--- config.mk ---
export PLATFORM = asap7
export DESIGN_NAME = load_store_unit
export DESIGN_NICKNAME = d
export VERILOG_FILES = /design/src/rtl/load_store_unit.sv
export SDC_FILE = /design/constraint.sdc
export NUM_CORES = 1
export LEC_CHECK = 0
export ABC_AREA = 1
export ABC_CLOCK_PERIOD_IN_PS = 550
export BUFFER_PORTS_ARGS = -buffer_cell BUFx2_ASAP7_75t_R
export CORE_ASPECT_RATIO = 1.1
export CORE_MARGIN = 1
export CORE_UTILIZATION = 58
export CORNER = TC
export CTS_BUF_LIST = BUFx4_ASAP7_75t_R
export DETAILED_ROUTE_END_ITERATION = 8
export GPL_ROUTABILITY_DRIVEN = 0
export HOLD_SLACK_MARGIN = 15.0
export PLACE_DENSITY = 0.9
export SKIP_CTS_REPAIR_TIMING = 1
export SLEW_MARGIN = 20
export SYNTH_ARGS = -nofsm -noshare
export SYNTH_HDL_FRONTEND = slang
export SYNTH_SLANG_ARGS = --single-unit
--- constraint.sdc ---
# times in ps, capacitances in fF
create_clock -name clk -period 550 [get_ports clk]
set_clock_uncertainty 15 [all_clocks]
set_input_delay 110 -clock clk [delete_from_list [all_inputs] [get_ports clk]]
set_output_delay 110 -clock clk [all_outputs]
set_load 5 [all_outputs]
--- src/rtl/load_store_unit.sv ---
// Load/store unit: single outstanding access to a word-wide data memory.
// Sub-word stores are read-modify-write; bad requests never touch memory.
module load_store_unit (
  input  logic        clk,
  input  logic        rst,
  input  logic        req,
  input  logic        we,
  input  logic [2:0]  funct3,
  input  logic [31:0] addr,
  input  logic [31:0] wdata,
  output logic        busy,
  output logic        done,
  output logic        err,
  output logic [31:0] rdata,
  output logic        mem_we,
  output logic [31:0] mem_a,
  output logic [31:0] mem_wd,
  input  logic [31:0] mem_rd
);

  typedef enum logic [1:0] {
    IDLE,
    READ,
    WRITE,
    DONE
  } state_t;

  state_t state, state_n;

  logic        we_q;
  logic [2:0]  f3_q;
  logic [31:0] addr_q;
  logic [31:0] wdata_q;
  logic [31:0] merge_q;
  logic        err_q;

  logic        illegal;
  logic        misal;
  logic        bad;
  logic [7:0]  byte_v;
  logic [15:0] half_v;
  logic [31:0] load_val;
  logic [31:0] merge_val;

  always_comb begin
    illegal = (funct3 == 3'b011)
            | (funct3[2:1] == 2'b11)
            | (we & funct3[2]);
    misal = ((funct3[1:0] == 2'b01) & addr[0])
          | ((funct3[1:0] == 2'b10) & (addr[1:0] != 2'b00));
    bad = illegal | misal;
  end

  always_comb begin
    state_n = state;
    unique case (state)
      IDLE: begin
        if (req) begin
          if (bad)
            state_n = DONE;
          else if (we && funct3[1:0] == 2'b10)
            state_n = WRITE;
          else
            state_n = READ;
        end
      end
      READ:    state_n = we_q ? WRITE : DONE;
      WRITE:   state_n = DONE;
      DONE:    state_n = IDLE;
      default: state_n = IDLE;
    endcase
  end

  always_comb begin
    byte_v = mem_rd[{addr_q[1:0], 3'b000} +: 8];
    half_v = mem_rd[{addr_q[1], 4'b0000} +: 16];
    unique case (f3_q)
      3'b000:  load_val = {{24{byte_v[7]}}, byte_v};
      3'b001:  load_val = {{16{half_v[15]}}, half_v};
      3'b100:  load_val = {24'd0, byte_v};
      3'b101:  load_val = {16'd0, half_v};
      default: load_val = mem_rd;
    endcase
  end

  always_comb begin
    merge_val = mem_rd;
    if (f3_q[1:0] == 2'b00)
      merge_val[{addr_q[1:0], 3'b000} +: 8] = wdata_q[7:0];
    else
      merge_val[{addr_q[1], 4'b0000} +: 16] = wdata_q[15:0];
  end

  always_ff @(posedge clk or posedge rst) begin
    if (rst)
      state <= IDLE;
    else
      state <= state_n;
  end

  always_ff @(posedge clk or posedge rst) begin
    if (rst) begin
      we_q    <= 1'b0;
      f3_q    <= 3'b000;
      addr_q  <= 32'd0;
      wdata_q <= 32'd0;
      merge_q <= 32'd0;
      err_q   <= 1'b0;
      rdata   <= 32'd0;
    end else begin
      if (state == IDLE && req) begin
        we_q    <= we;
        f3_q    <= funct3;
        addr_q  <= addr;
        wdata_q <= wdata;
        err_q   <= bad;
      end
      if (state == READ) begin
        if (we_q)
          merge_q <= merge_val;
        else
          rdata <= load_val;
      end
    end
  end

  // Outputs decode from state so reset clears them asynchronously
  always_comb begin
    busy   = (state != IDLE);
    done   = (state == DONE);
    err    = (state == DONE) & err_q;
    mem_we = (state == WRITE);
    mem_a  = {addr_q[31:2], 2'b00};
    mem_wd = (f3_q[1:0] == 2'b10) ? wdata_q : merge_q;
  end

endmodule

==> flow_summary.toml, run 1 <==
[yosys]
syn_avg_cell_area_sq_um = 0.124
ys_ff_latch = 135
netlist_area_sq_um = 127
synth.most_common_cell = "NOR2x1"
synth_commonest_cells = "175 x NOR2x1, 165 x AO21x1, 148 x INVx1"
yosysUniqueCellTypes = 25
ys_async_sr_fraction_pct = 100
yosys.area.top_type = "DFFASRHQNx1"
synth_cells = 1026
yosysWarnings = 1
synthTopCellsByArea = "DFFASRHQNx1 40%, NOR2x1 12%, AO21x1 11%"
synth_top_area_share_pct = 40.3
synth_ff_type = "DFFASRHQNx1"
ys_seq_area_share_pct = 40.3

[setup_path]
r2r_slack_ps = 158
critPathLaunchType = "register"
r2r-end = "merge_q[28]"
rr_worst_depth = 6
rr_startpoint = "addr_q[1]"
cp.arrival_ps = 394
worstSetupPathType = "reg -> out"
path_buf_inv = 3
required_ps = 425
cp-end-kind = "output pin"
crit_family = "buffers and inverters"
slowest_delay_ps = 66
critical_path_peak_fanout = 62
cp_cell_sequence = "INVx2 -> NAND2x1 -> BUFx6f -> NOR2x1 -> AO21x1 -> BUFx2"
slowest_stage = "DFFASRHQNx1"

[global_route]
grt_pass1_vias = 8951
grt_max_degree = 95
grt_pass1_wl_microns = 4500
grt.total_usage_pct = 12.6
grt_overflow = 0

[hold_path]
hold_depth = 2
hp-class = "in -> reg"
hold_start = "addr[26]"
hold_end = "addr_q[26]"

[route]
wl_m3_microns = 1440
routedWlPerCell_microns = 2.06
dr_total_vias = 9784
ant_nets = 0
first_pass_iters = 4
viasPerCell = 6.84
wl_m2_microns = 927
m4WireLength_microns = 455
wirelength_microns = 2940
post-route-drc-count = 0
highest_layer = "M5"
drt_iter0_drc = 291

[floorplanning]
initial_core_util_pct = 58.8
die_y_microns = 17.5
pin_count = 203
num_rows = 57
coreArea_sq_um = 216
dieArea_sq_um = 282
die_x_microns = 16.1

[sta]
min_period_ps = 519
finalMaxSlewViolations = 0
fin_ws_ps = 31.0
fmax_mhz = 1930
tns_ps = 0
rsz0062_at_grt = "no"
worst_pin_slew_ps = 200
relSlewSlack_pct = 37.4
fin_crit_sh_pct = 94.4
finalHoldViolations = 0
final-setup-viol-count = 0

[clocking]
clock_latency_ps = 77
cts_tree = "done"
cts_root_buf = "BUFx4"
htree_levels = 4
cts_inserted_buffers = 17
cts.path.max_buffers = 2
clk_pin_slew_worst_paths_ps = 29
cts_sinks = 135

[layout]
antenna_cells = 0
syn2layout_area_growth_pct = 17.9
finalNetCount = 1406
final_cell_area_sq_um = 150
layout-drive-gt1-share_pct = 23.7

[placement]
dp.final_hpwl_microns = 2250
pre_cts_slack_ps = 146
post_dp_cell_area_sq_um = 145
port-buffer-count = 200

[power]
leakage_uw = 0.0955
vdd_ir_drop_max_mv = 3.76
p_per_area_nw_per_um2 = 14700

[status]
status = "complete, no violations"

[flow_run]
maxCapViolCount = 0
[sequential cells by signal, indices dropped and copies added (netlist names)]
name,flops
wdata_q,32
err_q,1
f3_q,3
merge_q,32
we_q,1
rdata,32
state,2
addr_q,32
[area by class of cell]
cell class | count | area (sq um)
Inverter | 153 | 6.88
Tie cell | 137 | 5.99
Sequential cell | 135 | 51.2
Multi-Input combinational cell | 641 | 61.4
Timing Repair Buffer | 218 | 17.0
Tap cell | 114 | 3.32
Clock buffer | 18 | 1.84
Clock inverter | 14 | 2.07
Fill cell | 1133 | 66.4
[stage by stage]
step	total power, uW	cells	utilization (%)	hold WS [ps]
CTS	2190	1427	68.9	31.7
floorplan	1800	1161	-	41.3
global placement	1970	1395	67.1	45.0
finish	2200	1430	69.3	33.2
global route	2270	1430	69.3	27.7
detailed placement	1990	1395	67.1	44.5
[routing by layer]
metal	up-vias	global-route usage [%]
M7	-	0
M5	0	3.58
M4	126	4.98
M2	5162	27.7
M3	849	25.5
M6	0	0
M1	3647	-
[power breakdown]
group / internal, uW / total (uW) / switching (uW) / leakage, uW
sequential: 502 / 623 / 121 / 0.0240
combinational: 511 / 1370 / 861 / 0.0676
clock: 74.1 / 203 / 129 / 0.00394
[cell families after synthesis]
group                  synth area share (%)
AO/OA/AOI/OAI                          27.4
buffers and inverters                  11.3
AND/OR/NAND/NOR                        20.9
other                                0.0689
flip-flops                             40.3
[how the worst max path moves through the flow]
| stage | cells past startpoint | slack, ps | start | to |
|---|---|---|---|---|
| 2_1_floorplan | 1 | 61 | rst | addr_q[0] |
| 3_3_place_gp | 6 | 153 | f3_q[1] | mem_wd[6] |
| 3_5_place_dp | 6 | 146 | f3_q[1] | mem_wd[15] |
| 4_1_cts | 6 | 59 | f3_q[1] | mem_wd[15] |
| 5_1_grt | 6 | 23 | f3_q[1] | mem_wd[4] |
| 6_report | 6 | 31 | f3_q[1] | mem_wd[4] |
[layout by cell type, fill, tap and decap left out, types with 3 or more instances in the layout]
cell type	n
AO21x1	165
BUFx2	201
AOI22x1	7
OR3x1	15
BUFx3	10
INVx1	147
INVx4	5
TIEHIx1	135
AND2x2	4
NAND2x1	82
OA21x2	48
INVx2	4
AND3x1	21
BUFx4	18
AOI211x1	8
AOI21x1	70
NAND2x2	3
DFFASRHQNx1	135
NOR2x1	175
OAI21x1	42
INVx6	5
BUFx6f	5
No activity file was read; power rests on OpenSTA's default activity.
==> run 2: changes to the inputs <==
--- a/config.mk
+++ b/config.mk
@@ -8,7 +8,7 @@
 export ABC_AREA = 1
 export ABC_CLOCK_PERIOD_IN_PS = 550
 export BUFFER_PORTS_ARGS = -buffer_cell BUFx2_ASAP7_75t_R
-export CORE_ASPECT_RATIO = 1.1
+export CORE_ASPECT_RATIO = 0.9
 export CORE_MARGIN = 1
 export CORE_UTILIZATION = 58
 export CORNER = TC
==> flow_summary.toml, run 2 (same netlist as run 1, synthesis figures left out) <==
[sta]
fin_crit_sh_pct = 90.4
fin_ws_ps = 53.1
fmax_mhz = 2010
hold_slack_ps = 20.8
finalHoldViolations = 0
relSlewSlack_pct = 38.3
finalMaxSlewViolations = 0
tns_ps = 0
final-setup-viol-count = 0
rsz0062_at_grt = "no"
min_period_ps = 497
worst_pin_slew_ps = 197

[status]
status = "complete, no violations"

[layout]
antenna_cells = 0
final_cell_area_sq_um = 149
layout-drive-gt1-share_pct = 23.4
finalNetCount = 1401
layout_common_cells = "200 x BUFx2, 175 x NOR2x1, 165 x AO21x1"
final_common_cell = "BUFx2"
nFillCells = 1161
utilization_pct = 69.5
syn2layout_area_growth_pct = 17.3

[route]
dr_total_vias = 9576
wirelength_microns = 2860
ant_nets = 0
first_pass_iters = 4
viasPerCell = 6.78
drt_iter0_drc = 320
post-route-drc-count = 0
routedWlPerCell_microns = 2.03

[setup_path]
crit_family = "buffers and inverters"
path_buf_inv = 3
critPathLaunchType = "register"
critical_path_peak_fanout = 62
required_ps = 425
slowest_stage = "DFFASRHQNx1"
worstSetupPathType = "reg -> out"
cp-end-kind = "output pin"
cp_cell_sequence = "INVx2 -> NAND2x1 -> BUFx6f -> NOR2x1 -> AO21x1 -> BUFx2"
slowest_delay_ps = 66
cp.arrival_ps = 372

[floorplanning]
die_x_microns = 17.6
num_rows = 51
coreArea_sq_um = 214
die_y_microns = 16.0
dieArea_sq_um = 282
initial_core_util_pct = 59.3
pin_count = 203

[flow_run]
maxCapViolCount = 0

[power]
leakage_uw = 0.0949
vdd_ir_drop_max_mv = 5.38
p_per_area_nw_per_um2 = 14700

[clocking]
cts_tree = "done"
htree_levels = 4
clock_latency_ps = 76
cts_inserted_buffers = 17
cts_sinks = 135
cts_root_buf = "BUFx4"
clk_pin_slew_worst_paths_ps = 25
cts.path.max_buffers = 2

[hold_path]
hp-class = "in -> async"

[placement]
port-buffer-count = 200
pre_cts_slack_ps = 153
dp.final_hpwl_microns = 2180
post_dp_cell_area_sq_um = 144

[global_route]
grt.total_usage_pct = 12.3
grt_pass1_wl_microns = 4450
grt_overflow = 0
grt_pass1_vias = 8710
grt_max_degree = 90
run 2: cell types whose count changed in the layout (fill, tap and decap cells not counted):
cell    change
BUFx2       -1
INVx6       -1
BUFx4       -1
BUFx6f      -1
INVx3       +2
BUFx3       -4
BUFx10      +1
run 2: area by class of cell:
type                    instances  area [sq um]  area share (%)
repair buffers                213          16.7            11.2
clock buffers                  17          1.74            1.17
tie cells                     137          5.99            4.02
clock inverters                15          2.10            1.41
inverters                     153          6.88            4.62
well taps                     102          2.97            2.00
flip-flops and latches        135          51.2            34.4
multi-input cells             641          61.4            41.2
run 2: final timing paths:
kind | to | start | slack, ps | cells after the start
worst min-delay path | we_q | rst | 21 | 2
worst max-delay path | mem_wd[7] | f3_q[1] | 53 | 6
worst max register to register | merge_q[29] | f3_q[1] | 155 | 7
min in group clk | addr_q[7] | addr[7] | 33 | 2
worst min register to register | merge_q[28] | merge_q[28] | 46 | 1
max in group asynchronous | wdata_q[17] | rst | 380 | 4
run 2: routing by layer:
layer / GRT usage (%) / wire (microns)
M2: 28.4 / 941
M3: 23.5 / 1350
M4: 5.65 / 459
M5: 3.56 / 111
M6: 0 / 0
M7: 0 / 0
run 2: where the power goes:
part	internal [uW]	switching [uW]
Sequential	502	121
Combinational	508	859
Clock	71.0	125
run 2: stage by stage:
step                power (uW)  cells
floorplan                 1800   1161
global placement          1970   1379
detailed placement        1990   1379
CTS                       2180   1411
global route              2260   1413
finish                    2190   1413
